--- src/rtl/ll_dequeue_scheduler_if.sv ---
// Bundle between ll_dequeue_scheduler, its upstream linked_list_fifo and the downstream consumer.
// Latency: none; wires only.
// Backpressure: out_ready from the consumer; pop is the only flow control toward the FIFO.
interface ll_dequeue_scheduler_if #(
    parameter int WIDTH     = 8,
    parameter int NUM_FIFOS = 2,
    parameter int SEL_WIDTH = (NUM_FIFOS > 1) ? $clog2(NUM_FIFOS) : 1
);
    // upstream (linked_list_fifo) side
    logic [NUM_FIFOS-1:0] empty;
    logic [WIDTH-1:0]     ll_data_out;
    logic                 pop;
    logic [SEL_WIDTH-1:0] pop_sel;
    // downstream (consumer) side
    logic                 out_valid;
    logic                 out_ready;
    logic [WIDTH-1:0]     out_data;
    logic [SEL_WIDTH-1:0] out_sel;

    // scheduler view
    modport master (
        input  empty, ll_data_out, out_ready,
        output pop, pop_sel, out_valid, out_data, out_sel
    );

    // environment view (FIFO model + consumer)
    modport slave (
        output empty, ll_data_out, out_ready,
        input  pop, pop_sel, out_valid, out_data, out_sel
    );
endinterface

--- src/rtl/ll_dequeue_scheduler.sv ---
// Round-robin pop from linked_list_fifo into a 2-entry tagged skid buffer (DEQ_STRICT_PRIO_EN: fixed priority, queue 0 first).
// Latency: item popped in cycle N is on out_* in N+1 when the buffer is empty; 1 item/cycle sustained.
// Backpressure: out_ready low fills the buffer; cnt==2 blocks pop, with no combinational out_ready->pop path.
module ll_dequeue_scheduler #(
    parameter int WIDTH     = 8,
    parameter int NUM_FIFOS = 2,
    parameter int SEL_WIDTH = (NUM_FIFOS > 1) ? $clog2(NUM_FIFOS) : 1
) (
    input  logic                  clk,
    input  logic                  rst,
    ll_dequeue_scheduler_if.master bus
);
    logic [WIDTH-1:0]     buf_dat [2];
    logic [SEL_WIDTH-1:0] buf_sel [2];
    logic                 rd_idx;
    logic                 wr_idx;
    logic [1:0]           cnt;

    logic                 space;
    logic                 any_elig;
    logic                 drain;
    logic [SEL_WIDTH-1:0] gnt;

    // space looks only at registered occupancy so out_ready never reaches pop
    assign space = (cnt != 2'd2);
    assign drain = bus.out_valid & bus.out_ready;

`ifdef DEQ_STRICT_PRIO_EN
    // Fixed priority: the lowest-index non-empty queue wins (descending scan, last hit kept).
    always_comb begin
        any_elig = 1'b0;
        gnt      = '0;
        for (int i = NUM_FIFOS - 1; i >= 0; i--) begin
            if (!bus.empty[SEL_WIDTH'(i)]) begin
                any_elig = 1'b1;
                gnt      = SEL_WIDTH'(i);
            end
        end
    end
`else
    logic [SEL_WIDTH-1:0] rr_ptr;
    int                   idx;

    // Round-robin: first non-empty queue at or after rr_ptr; wrap is explicit so NUM_FIFOS need not be 2^n.
    always_comb begin
        any_elig = 1'b0;
        gnt      = '0;
        idx      = 0;
        for (int i = NUM_FIFOS - 1; i >= 0; i--) begin
            idx = int'(rr_ptr) + i;
            if (idx >= NUM_FIFOS) begin
                idx = idx - NUM_FIFOS;
            end
            if (!bus.empty[SEL_WIDTH'(idx)]) begin
                any_elig = 1'b1;
                gnt      = SEL_WIDTH'(idx);
            end
        end
    end

    // Pointer moves past the granted queue only when a pop actually happens.
    always_ff @(posedge clk or negedge rst) begin
        if (!rst) begin
            rr_ptr <= '0;
        end else if (bus.pop) begin
            rr_ptr <= (gnt == SEL_WIDTH'(NUM_FIFOS - 1)) ? '0 : gnt + 1'b1;
        end
    end
`endif

    // rst gates pop directly so the FIFO never sees a pop while held in reset.
    assign bus.pop     = space & any_elig & rst;
    assign bus.pop_sel = bus.pop ? gnt : '0;

    // Skid buffer: capture the popped head with its queue tag, retire the oldest entry on handshake.
    always_ff @(posedge clk or negedge rst) begin
        if (!rst) begin
            buf_dat[0] <= '0;
            buf_dat[1] <= '0;
            buf_sel[0] <= '0;
            buf_sel[1] <= '0;
            rd_idx     <= 1'b0;
            wr_idx     <= 1'b0;
            cnt        <= 2'd0;
        end else begin
            if (bus.pop) begin
                buf_dat[wr_idx] <= bus.ll_data_out;
                buf_sel[wr_idx] <= gnt;
                wr_idx          <= ~wr_idx;
            end
            if (drain) begin
                rd_idx <= ~rd_idx;
            end
            case ({bus.pop, drain})
                2'b10:   cnt <= cnt + 2'd1;
                2'b01:   cnt <= cnt - 2'd1;
                default: cnt <= cnt;
            endcase
        end
    end

    // Oldest entry is presented straight from the buffer registers; it cannot change while unaccepted.
    assign bus.out_valid = (cnt != 2'd0);
    assign bus.out_data  = buf_dat[rd_idx];
    assign bus.out_sel   = buf_sel[rd_idx];
endmodule

--- src/flat_wrapper.sv ---
// flat-port wrapper written by rule: the top's interface ports become plain ports
module ll_dequeue_scheduler_flat 
#(
    parameter int WIDTH     = 8,
    parameter int NUM_FIFOS = 2,
    parameter int SEL_WIDTH = (NUM_FIFOS > 1) ? $clog2(NUM_FIFOS) : 1
)
  (clk, rst, bus_empty, bus_ll_data_out, bus_out_ready, bus_pop, bus_pop_sel, bus_out_valid, bus_out_data, bus_out_sel);
  ll_dequeue_scheduler_if #(.WIDTH(WIDTH), .NUM_FIFOS(NUM_FIFOS), .SEL_WIDTH(SEL_WIDTH)) bus_i ();
  input  logic clk;
  input  logic rst;
  input wire logic [$bits(bus_i.empty)-1:0] bus_empty;
  input wire logic [$bits(bus_i.ll_data_out)-1:0] bus_ll_data_out;
  input wire logic [$bits(bus_i.out_ready)-1:0] bus_out_ready;
  output wire logic [$bits(bus_i.pop)-1:0] bus_pop;
  output wire logic [$bits(bus_i.pop_sel)-1:0] bus_pop_sel;
  output wire logic [$bits(bus_i.out_valid)-1:0] bus_out_valid;
  output wire logic [$bits(bus_i.out_data)-1:0] bus_out_data;
  output wire logic [$bits(bus_i.out_sel)-1:0] bus_out_sel;
  assign bus_i.empty = bus_empty;
  assign bus_i.ll_data_out = bus_ll_data_out;
  assign bus_i.out_ready = bus_out_ready;
  assign bus_pop = bus_i.pop;
  assign bus_pop_sel = bus_i.pop_sel;
  assign bus_out_valid = bus_i.out_valid;
  assign bus_out_data = bus_i.out_data;
  assign bus_out_sel = bus_i.out_sel;
  ll_dequeue_scheduler #(.WIDTH(WIDTH), .NUM_FIFOS(NUM_FIFOS), .SEL_WIDTH(SEL_WIDTH)) u_core (.clk(clk), .rst(rst), .bus(bus_i));
endmodule
--- config.mk ---
export PLATFORM = ihp-sg13g2
export DESIGN_NAME = ll_dequeue_scheduler_flat
export DESIGN_NICKNAME = d
export VERILOG_FILES = /design/src/rtl/ll_dequeue_scheduler_if.sv /design/src/rtl/ll_dequeue_scheduler.sv /design/src/flat_wrapper.sv
export SDC_FILE = /design/constraint.sdc
export NUM_CORES = 1
export LEC_CHECK = 0
export BUFFER_PORTS_ARGS = -buffer_cell sg13g2_buf_4
export CORE_MARGIN = 30
export CORE_UTILIZATION = 30
export DETAILED_ROUTE_END_ITERATION = 10
export HOLD_SLACK_MARGIN = 0.1
export PLACE_DENSITY = 0.56
export SYNTH_ARGS = -nofsm -noshare
export SYNTH_HDL_FRONTEND = slang
export SYNTH_SLANG_ARGS = --single-unit
export TNS_END_PERCENT = 50
--- constraint.sdc ---
create_clock -name clk -period 1.04 [get_ports clk]
set_clock_uncertainty 0.1 [all_clocks]
set_input_delay 0.052 -clock clk [delete_from_list [all_inputs] [get_ports clk]]
set_output_delay 0.052 -clock clk [all_outputs]
set_load 0.05 [all_outputs]
# Yosys cells after proc, flatten, opt, wreduce, memory -nomap -nowiden
# Index checks and enable logic that the tools add are counted.
dict set report classes {
  muxes 25
  bitwise_logic 7
  reduce_logical 3
  magnitude_cmp 7
  n_addsub 6
  n_eq_ne 3
}
# operator n
set op_table {}
lappend op_table {{two-way mux 8 bit} 4}
lappend op_table {{bitwise mux 16 bit} 1}
lappend op_table {{two-way mux 1 bit} 16}
lappend op_table {{demux 8 bit (select 1 bit)} 1}
lappend op_table {{>= comparator 2 bit (second input constant)} 3}
lappend op_table {{< comparator 1 x 3 -> 1 bit (second input constant)} 2}
lappend op_table {{inverter 1 -> 2 bit} 2}
lappend op_table {{one-hot mux 2 bit (2 select lines)} 1}
lappend op_table {{nonzero test 2 bit} 2}
lappend op_table {{bitwise AND 1 bit} 3}
lappend op_table {{adder 1 x 1 -> 2 bit (second input constant)} 1}
lappend op_table {{adder 2 x 1 -> 2 bit (second input constant)} 1}
lappend op_table {{bitwise mux 2 bit} 1}
lappend op_table {{== test 2 x 1 -> 1 bit (second input constant)} 1}
lappend op_table {{== test 2 bit (second input constant)} 1}
lappend op_table {{>= comparator 1 x 2 -> 1 bit (second input constant)} 1}
lappend op_table {{< comparator 2 x 1 -> 1 bit (second input constant)} 1}
lappend op_table {{inequality test 2 bit (second input constant)} 1}
lappend op_table {{inverter 1 bit} 2}
lappend op_table {{subtractor 1 bit (second input constant)} 2}
lappend op_table {{subtractor 2 x 1 -> 2 bit (second input constant)} 1}
lappend op_table {{adder 1 bit (second input constant)} 1}
lappend op_table {{demux 1 bit (select 1 bit)} 1}
lappend op_table {{logical AND 1 bit} 1}
dict set report word_totals {
  wordCells 59
  output_inout_bits 12
  ff_bits 23
  in_bits 13
}

# Logic depth before layout (Yosys ltp)
# Gate-level depths: netlist of run 1.
dict set report logic_depth {
  ltp_word 12
  depth_mapped 4
  depth_no_buf 3
}

# Least setup slack after synthesis of run 1
# OpenSTA, ideal clock, no wires.
dict set report synth_timing {
  path_kind {flip-flop to output port}
  start {register u_core.cnt[1]}
  end {output port bus_pop_sel}
  arrival_ns 0.816
  n_path_buf 0
  stages_incl_launch_ff 4
  setup_slack_ns 0.072
  t_required_ns 0.888
  cell_sequence {dfrbpq_1 nor2b_2 nor2_2 and2_1}
}
dict set report synth_between {
  elab_chain_len 4
}
# item line_no
set synth_rtl {}
lappend synth_rtl {{from (decl)} ll_dequeue_scheduler.sv:17} ;# logic [1:0] cnt;
lappend synth_rtl {{from (signal assigned)} ll_dequeue_scheduler.sv:95} ;# 2'b10: cnt <= cnt + 2'd1;
lappend synth_rtl {{from (signal assigned)} ll_dequeue_scheduler.sv:96} ;# 2'b01: cnt <= cnt - 2'd1;
lappend synth_rtl {{from (signal assigned)} ll_dequeue_scheduler.sv:97} ;# default: cnt <= cnt;
lappend synth_rtl {{inequality test 2 bit} ll_dequeue_scheduler.sv:25} ;# assign space = (cnt != 2'd2);
lappend synth_rtl {{bitwise AND 1 bit (2 in series)} ll_dequeue_scheduler.sv:72} ;# assign bus.pop = space & any_elig & rst;
lappend synth_rtl {{named net bus_pop} flat_wrapper.sv:15} ;# output wire logic [$bits(bus_i.pop)-1:0] bus_pop;
lappend synth_rtl {{two-way mux 1 bit} ll_dequeue_scheduler.sv:73} ;# assign bus.pop_sel = bus.pop ? gnt : '0;
lappend synth_rtl {{to (decl)} flat_wrapper.sv:16} ;# output wire logic [$bits(bus_i.pop_sel)-1:0] bus_pop_sel;
# The timed path passes the listed nets, and every way through them passes these cells.

# Final worst setup path of run 1
dict set report layout_timing {
  start {register u_core.cnt[1]}
  end {output port bus_pop_sel}
}
dict set report layout_between {
  elab_chain_len 4
}
# item line_no
set layout_rtl {}
lappend layout_rtl {{inequality test 2 bit} ll_dequeue_scheduler.sv:25}
lappend layout_rtl {{bitwise AND 1 bit (2 in series)} ll_dequeue_scheduler.sv:72}
lappend layout_rtl {{two-way mux 1 bit} ll_dequeue_scheduler.sv:73}
# Every way passes these cells.

==> metrics.txt, run 1 <==
Leakage 0.2470 µW; residual DRC count 0; # rows 21; # IOs 25; Final nets 143; GRT overflow 0; die area 19500 µm²; CTS buffer count 5; Crit. End Element output port; final cycle utilization of the critical path 97.73%; first-pass GRT wire length 5335 µm; CTS max path bufs 2; CTS tree done; sw frac 28.69%; sequential power share 49.5%; CTS H-tree depth 2; DRT Pass-1 Iters 4; diodes inserted 0; die height 139.7 µm; Final Hold Viols 4; Seq/Total Area, Yosys 59.20%; Multi-input gate area 722.1 µm²; syn nets 87; crit path DAT 0.86 ns; clock share of power 9.3%; Max Transition Viols Final 0; fin util 41.99%; First DRT Iteration DRCs 10; CP max FO 3; Post-Syn Area per Cell 25.72 µm²; routed wire length 3455 µm; register area 1130 µm²; Skew-Pair Late Insertion Delay 0.19 ns; Worst Hold Slack -0.03480 ns; port bufs 23; Power Density 1484 nW/µm²; core region area 6287 µm²; Unique masters post-synth 17; CTS Root Cell buf_4; Final ANT Viol Nets 0; failing checks hold timing; max_cap viols 0; Max Clk Rate 983.9 MHz; worst path required time 0.89 ns; Hold Crit Class input pin to asynchronous set/reset pin; Metal3 wire length 1682 µm; Comb power frac 41.2%; die width 139.7 µm; clock sinks 23; fill count 389; CTS hold repair buffers 11; clk slew on worst S/H paths 0.05 ns; WL per Instance 26.78 µm; fin crit period 1.016 ns; RSZ-0062 raised after global routing true; Setup-failing EPs final 0; Metal2 WL 1741 µm; commonest non-fill, non-tap cells in the layout mux2_1, buf_4, dfrbpq_1, dlygate4sd3_1, buf_1; max-fanout violation count 0; routed wl Metal4 32 µm; initial core utilization 30.27%; share of layout cells above drive strength 1 32.56%; vias in the first global route 841; #FFs+latches synth 23; overall routing resource usage 2.553%; Mapped Cells 74; Tap Cells 0; CP startpoint kind flop; hpwl dp 2667 µm; NetSw 1124 µW; initial antenna violation count 0; Area growth syn-to-layout 38.70%; Power Internal 2794 µW; Slew headroom 91.07%; Slew @ Worst Pin 0.2238 ns; Mapped Area 1903 µm²; WS Path Type flop to output port; gp weighted congestion 0.5047; Yosys warning count 1; outcome finished, violations left; Pwr Total 3918 µW; drt via density 5.442; largest net degree at the start of global routing 9; Worst VDD drop 4.952 mV; via count 702
cells in the mapped netlist:
cell	instances	area, µm²
o21ai_1	2	18.14
nand2b_1	1	9.072
nor2b_2	2	25.40
nand2_1	1	7.258
buf_1	1	7.258
or2_2	1	10.89
nor2b_1	3	27.22
dfrbpq_1	23	1127
nor3_2	1	16.33
and2_1	2	18.14
buf_8	2	47.17
a21oi_1	2	18.14
nor2_2	1	10.89
xnor2_1	2	29.03
mux2_1	27	489.9
nand3b_1	1	12.70
xor2_1	2	29.03
per-stage QoR:
step                worst slack (ns)  hold slack (ns)  cell area, µm²  setup TNS [ns]  cells
detailed placement           0.07003           0.1265            2281               0    104
global route                -0.03767         -0.04684            2640         -0.1382    129
floorplan                    0.07183          0.03344            1903               0     74
CTS                         0.003617         -0.03930            2584               0    124
finish                       0.02363         -0.03480            2640               0    129
global placement             0.07617           0.1277            2281               0    104
area by class of cell:
type / count / area share [%]
clock buffers: 5 / 2.749
multi-input cells: 48 / 27.35
flip-flops and latches: 23 / 42.82
clock inverters: 1 / 0.2062
repair buffers: 52 / 26.87
per-layer routing:
| layer | up-vias | global-route usage, % | part of all wire, % |
|---|---|---|---|
| Metal5 | - | 0 | 0 |
| Metal4 | 0 | 0 | 0.93 |
| Metal3 | 12 | 4.829 | 49 |
| Metal2 | 304 | 5.424 | 50 |
| Metal1 | 386 | - | - |
logic make-up after synthesis:
| kind of cell | share of synthesized area, % |
|---|---|
| muxes | 25.74 |
| DFF | 59.20 |
| and+or+nand+nor | 7.245 |
| AOI/OAI and AO/OA | 1.907 |
| xor gates and xnor gates | 3.051 |
| buffers and inverters | 2.860 |
state kept, by name, indices dropped and copies added, names as in the netlist:
register	cells
u_core.buf_dat	16
u_core.wr_idx	1
u_core.rr_ptr	1
u_core.rd_idx	1
u_core.buf_sel	2
u_core.cnt	2
path summary, 6_finish.rpt:
path	startpoint	endpoint	cells past startpoint	slack, ns
worst min register to register	u_core.rr_ptr	u_core.rr_ptr	1	0.19
worst max register to register	u_core.cnt[1]	u_core.buf_dat[11]	5	0.03
max in group asynchronous	rst	u_core.buf_dat[11]	3	0.43
min in group clk	rst	u_core.cnt[1]	4	0.09
worst min-delay path	rst	u_core.cnt[0]	1	-0.03
worst max-delay path	u_core.cnt[1]	bus_pop_sel	5	0.02
power by group through the flow:
| stage | clock (µW) | sequential, µW | combinational, µW |
|---|---|---|---|
| 6_report | 365 | 1940 | 1620 |
| 5_1_grt | 405 | 1980 | 1720 |
| 4_1_cts | 377 | 1940 | 1630 |
| 3_5_place_dp | 0 | 1960 | 1580 |
| 3_3_place_gp | 0 | 1940 | 1570 |
| 2_1_floorplan | 0 | 1890 | 1080 |
what timing repair did:
| action | CTS | global route |
|---|---|---|
| hold endpoints to repair | 25 | 5 |
| gates resized for setup | 4 | 5 |
| setup buffers | 3 | 5 |
| setup endpoints to repair | 5 | 14 |
| pin swaps | 1 | 2 |
critical path, stage by stage, from the launching register on:
cell,delay [ns]
dfrbpq_2,0.19
nor2b_2,0.09
buf_2,0.09
nor2_2,0.08
and2_1,0.12
buf_8,0.09
No activity file was read; power rests on OpenSTA's default activity.
==> run 2, diff against run 1 <==
--- a/config.mk
+++ b/config.mk
@@ -5,12 +5,12 @@
 export SDC_FILE = /design/constraint.sdc
 export NUM_CORES = 1
 export LEC_CHECK = 0
-export BUFFER_PORTS_ARGS = -buffer_cell sg13g2_buf_4
 export CORE_MARGIN = 30
 export CORE_UTILIZATION = 30
 export DETAILED_ROUTE_END_ITERATION = 10
+export DONT_BUFFER_PORTS = 1
 export HOLD_SLACK_MARGIN = 0.1
-export PLACE_DENSITY = 0.56
+export PLACE_DENSITY = 0.51
 export SYNTH_ARGS = -nofsm -noshare
 export SYNTH_HDL_FRONTEND = slang
 export SYNTH_SLANG_ARGS = --single-unit
==> run 2 against run 1 <==
Compared with the run above: the flow still finishes with violations (hold timing); register-to-register slack gained 0.02 ns; flip-flop and latch count is the same; non-clock buffer count shrank 26; cell area shrank 13%; combinational power shrank 16%; highest routed layer unchanged.
==> metrics.txt, run 2 (synthesis results as in run 1) <==
CP startpoint kind input pin; Slew @ Worst Pin 0.2235 ns; CTS Root Cell buf_4; core region area 6287 µm²; sw frac 29.18%; crit path DAT 0.86 ns; Multi-input gate area 729.4 µm²; # rows 21; largest net degree at the start of global routing 26; Leakage 0.2654 µW; Final nets 117; vias in the first global route 725; R2R Path Start u_core.cnt[1]; Power Density 1592 nW/µm²; Final Hold Viols 23; gp weighted congestion 0.5009; max_cap viols 0; CP Depth 5; most common cell after layout, fill and taps aside mux2_1; Worst Path Buf+Inv 2; Skew-Pair Late Insertion Delay 0.19 ns; sequential power share 53.0%; first-pass GRT wire length 4996 µm; CTS tree done; clk slew on worst S/H paths 0.05 ns; register area 1132 µm²; Max Clk Rate 990.8 MHz; First DRT Iteration DRCs 3; Tap Cells 0; clock share of power 9.8%; port bufs 0; die area 19500 µm²; drt via density 6.019; fin crit period 1.009 ns; Setup-failing EPs final 0; overall routing resource usage 2.451%; initial antenna violation count 0; share of layout cells above drive strength 1 25.24%; die height 139.7 µm; # IOs 25; CP max FO 4; commonest non-fill, non-tap cells in the layout mux2_1, dfrbpq_1, dlygate4sd3_1, buf_4, buf_1; die width 139.7 µm; NetSw 1071 µW; Worst Hold Slack -0.1407 ns; CTS max path bufs 2; routed wire length 3300 µm; final cycle utilization of the critical path 97.04%; hpwl dp 2493 µm; Worst VDD drop 15.00 mV; r2r endpoint u_core.buf_dat[5]; Worst path max stage delay 0.42 ns; diodes inserted 0; WS Path Type input pin to output port; max-fanout violation count 0; worst path required time 0.89 ns; CTS buffer count 5; fill count 393; clock sinks 23; CTS H-tree depth 2; GRT overflow 0; Area growth syn-to-layout 21.07%; placed cell count 82; Power Internal 2598 µW; initial core utilization 30.27%; Hold Crit Class input pin to asynchronous set/reset pin; WL per Instance 32.04 µm; Slew headroom 91.08%; via count 620; Max Transition Viols Final 0; failing checks hold timing; Top reg by flops u_core.buf_dat; Final ANT Viol Nets 0; R2R Setup Slk 0.05 ns; residual DRC count 0; delay-heaviest family, CP buffers and inverters; DRT Pass-1 Iters 4; Crit. End Element output port; Slowest-stage cell, CP dlygate4sd3_1; Comb power frac 37.2%; R2R depth 4; CP Cell Sequence nand2b_1 > dlygate4sd3_1 > nor2_2 > and2_1 > buf_8; max reg flops 16; outcome finished, violations left; Layout Cells excl Fill 103; Regs by FF count u_core.buf_dat (16), u_core.buf_sel (2), u_core.cnt (2)
## run 2: cell count changes in the layout (fill, tap and decap cells not counted)
cell	previous run	this run
buf_1	11	5
dfrbpq_2	2	3
dlygate4sd3_1	11	12
dfrbpq_1	21	20
buf_2	4	3
buf_4	27	9
mux2_1	27	23
buf_8	4	2
mux2_2	0	4
## run 2: worst register-to-register path: cells and delay by family (launching register included)
kind,cells,stage delay (ns)
simple gates,2,0.27
flops,1,0.20
mux,1,0.17
buf+inv,1,0.13
## run 2: how the worst max path moves through the flow
stage / start / slack (ns) / end
floorplan: u_core.cnt[1] / 0.07 / bus_pop_sel
global placement: u_core.cnt[1] / 0.02 / u_core.buf_dat[0]
detailed placement: u_core.cnt[1] / 0.01 / u_core.buf_dat[4]
CTS: u_core.cnt[1] / 0.006 / bus_pop_sel
global route: bus_empty[0] / -0.007 / bus_pop_sel
finish: bus_empty[0] / 0.03 / bus_pop_sel
## run 2: area by class of cell
class	count	share of cell area, %
clock buffer	5	3.150
multi-input combinational	48	31.65
timing repair buffer	26	15.83
sequential	23	49.13
clock inverter	1	0.2362
## run 2: power by group through the flow
stage               Combinational [µW]  Sequential [µW]  Clock [µW]
floorplan                         1080             1890           0
global placement                  1300             1940           0
detailed placement                1290             1960           0
CTS                               1390             1940         378
global route                      1450             1980         408
finish                            1360             1950         360
## run 2: per-layer routing
layer	share of wire (%)	vias up	GRT usage, %	wire length (µm)
Metal1	-	334	-	-
Metal5	0	-	0	0
Metal4	0.85	0	0	28
Metal2	49	281	5.378	1625
Metal3	50	5	4.505	1647
## run 2: timing repair
action                                  in CTS  in global routing
setup buffers                                0                  3
endpoints found under the setup margin      14                 17
gates resized for setup                      8                  4
pin swaps                                    2                  1
hold buffers                                11                  2
endpoints found under the hold margin       46                 28
## run 2: per-stage QoR
stage                     util (%)  total power (µW)  instance area, µm²  TNS (ns)  setup slack, ns
after floorplan                  -              2971                1903         0          0.07183
after global placement       31.37              3233                1972         0          0.02217
after detailed placement     31.37              3251                1972         0          0.01351
after CTS                    35.87              3708                2255         0         0.005985
after global routing         36.65              3833                2304  -0.01483        -0.007330
final                        36.65              3669                2304         0          0.03076
==> run 3, diff against run 2 <==
--- a/config.mk
+++ b/config.mk
@@ -11,6 +11,7 @@
 export DONT_BUFFER_PORTS = 1
 export HOLD_SLACK_MARGIN = 0.1
 export PLACE_DENSITY = 0.51
+export SETUP_SLACK_MARGIN = 0.2
 export SYNTH_ARGS = -nofsm -noshare
 export SYNTH_HDL_FRONTEND = slang
 export SYNTH_SLANG_ARGS = --single-unit
==> run 3 against run 2 <==
Compared with the run above: the run still ends with hold timing unresolved; die area unchanged; sequential power about the same; register-to-register slack better by 0.06 ns; routed wire length down 0.39%; via count up 0.48%; critical endpoint unchanged.
==> metrics.txt, run 3 (synthesis results as in run 1) <==
Top reg by flops u_core.buf_dat; crit path DAT 0.82 ns; CTS hold repair buffers 10; Slowest-stage cell, CP and2_2; Slew @ Worst Pin 0.1347 ns; CP Cell Sequence nor2b_2 > buf_2 > nor2_2 > and2_2; # IOs 25; drt via density 5.822; initial core utilization 30.27%; Max Transition Viols Final 0; die width 139.7 µm; Area growth syn-to-layout 24.79%; First DRT Iteration DRCs 28; residual DRC count 0; Setup TNS 0 ns; CTS tree done; die area 19500 µm²; CTS Root Cell buf_4; area post-placement 1963 µm²; largest net degree at the start of global routing 26; Setup-failing EPs final 0; Slew headroom 94.63%; Leakage 0.2631 µW; CTS buffer count 5; WL per Instance 30.72 µm; Regs by FF count u_core.buf_dat (16), u_core.buf_sel (2), u_core.cnt (2); CTS max path bufs 2; WS Path Type flop to output port; CP max FO 4; Hold Crit Class input pin to asynchronous set/reset pin; final instance area 2375 µm²; Crit. End Element output port; Final ANT Viol Nets 0; final cycle utilization of the critical path 93.24%; max_cap viols 0; CTS H-tree depth 2; first-pass GRT wire length 4860 µm; clock sinks 23; max-fanout violation count 0; Power Density 1586 nW/µm²; worst path required time 0.89 ns; die height 139.7 µm; commonest non-fill, non-tap cells in the layout mux2_1, dfrbpq_1, dlygate4sd3_1, buf_1; # rows 21; Tap Cells 0; fin util 37.78%; CP startpoint kind flop; DRT Pass-1 Iters 3; hpwl dp 2403 µm; register area 1132 µm²; Worst VDD drop 4.782 mV; port bufs 0; initial antenna violation count 0; Final nets 121; Final Worst Setup Slack 0.07030 ns; fin crit period 0.9697 ns; overall routing resource usage 2.349%; fill count 386; Pwr Total 3767 µW; Multi-input gate area 736.6 µm²; gp weighted congestion 0.5056; vias in the first global route 718; Worst path max stage delay 0.20 ns; diodes inserted 0; Final Hold Viols 25; failing checks hold timing; Worst Hold Slack -0.1369 ns; GRT overflow 0; Max Clk Rate 1031 MHz; Skew-Pair Late Insertion Delay 0.19 ns; routed wire length 3287 µm; post-place setup slack 0.08069 ns; via count 623; RSZ-0062 raised after global routing true; share of layout cells above drive strength 1 30.84%; outcome finished, violations left; max reg flops 16; core region area 6287 µm²; clk slew on worst S/H paths 0.04 ns
==> run 3: timing repair <==
action / CTS / global route
pin swaps: 3 / 3
endpoints found under the hold margin: 46 / 27
setup buffers: 5 / 5
gates resized for setup: 12 / 11
setup endpoints to repair: 33 / 34
==> run 3: routing by layer <==
layer   vias to the layer above  share of wire (%)  track usage [%]  wire (µm)
Metal5                        -                  0                0          0
Metal4                        0               0.33                0         11
Metal3                        2                 48            4.252       1579
Metal2                      279                 52            5.237       1696
Metal1                      342                  -                -          -
==> run 3: worst paths after layout <==
path	to	slack, ns	cells after the start	startpoint
min in group clk	u_core.buf_sel[0]	-0.06	2	bus_empty[0]
max in group asynchronous	u_core.buf_dat[3]	0.95	0	rst
worst max register to register	u_core.buf_dat[5]	0.11	4	u_core.cnt[1]
worst min register to register	u_core.rr_ptr	0.19	1	u_core.rr_ptr
worst min-delay path	u_core.buf_dat[13]	-0.14	0	rst
worst max-delay path	bus_pop_sel	0.07	4	u_core.cnt[1]
==> run 3: critical path, delay by kind of cell (launching register included) <==
kind,cells,cell delay (ns)
AND/OR/NAND/NOR,3,0.36
flip-flops,1,0.19
buffers and inverters,1,0.08
==> run 3: where the power goes <==
group / total [µW] / internal (µW) / switching (µW)
clock network: 357 / 180 / 176
logic: 1480 / 720 / 758
registers: 1930 / 1780 / 150
total: 3770 / 2680 / 1080
==> run 3: final cells by class <==
class / count / area share (%)
clock buffer: 5 / 3.056
clock inverter: 1 / 0.2292
multi-input combinational: 48 / 31.02
sequential: 23 / 47.67
timing repair buffer: 30 / 18.03
==> run 3: through the flow <==
step           cells  hold slack, ns
6_report         107         -0.1369
5_1_grt          107         -0.1431
4_1_cts          102         -0.1299
3_5_place_dp      81         0.05149
3_3_place_gp      81         0.04164
2_1_floorplan     74         0.03344
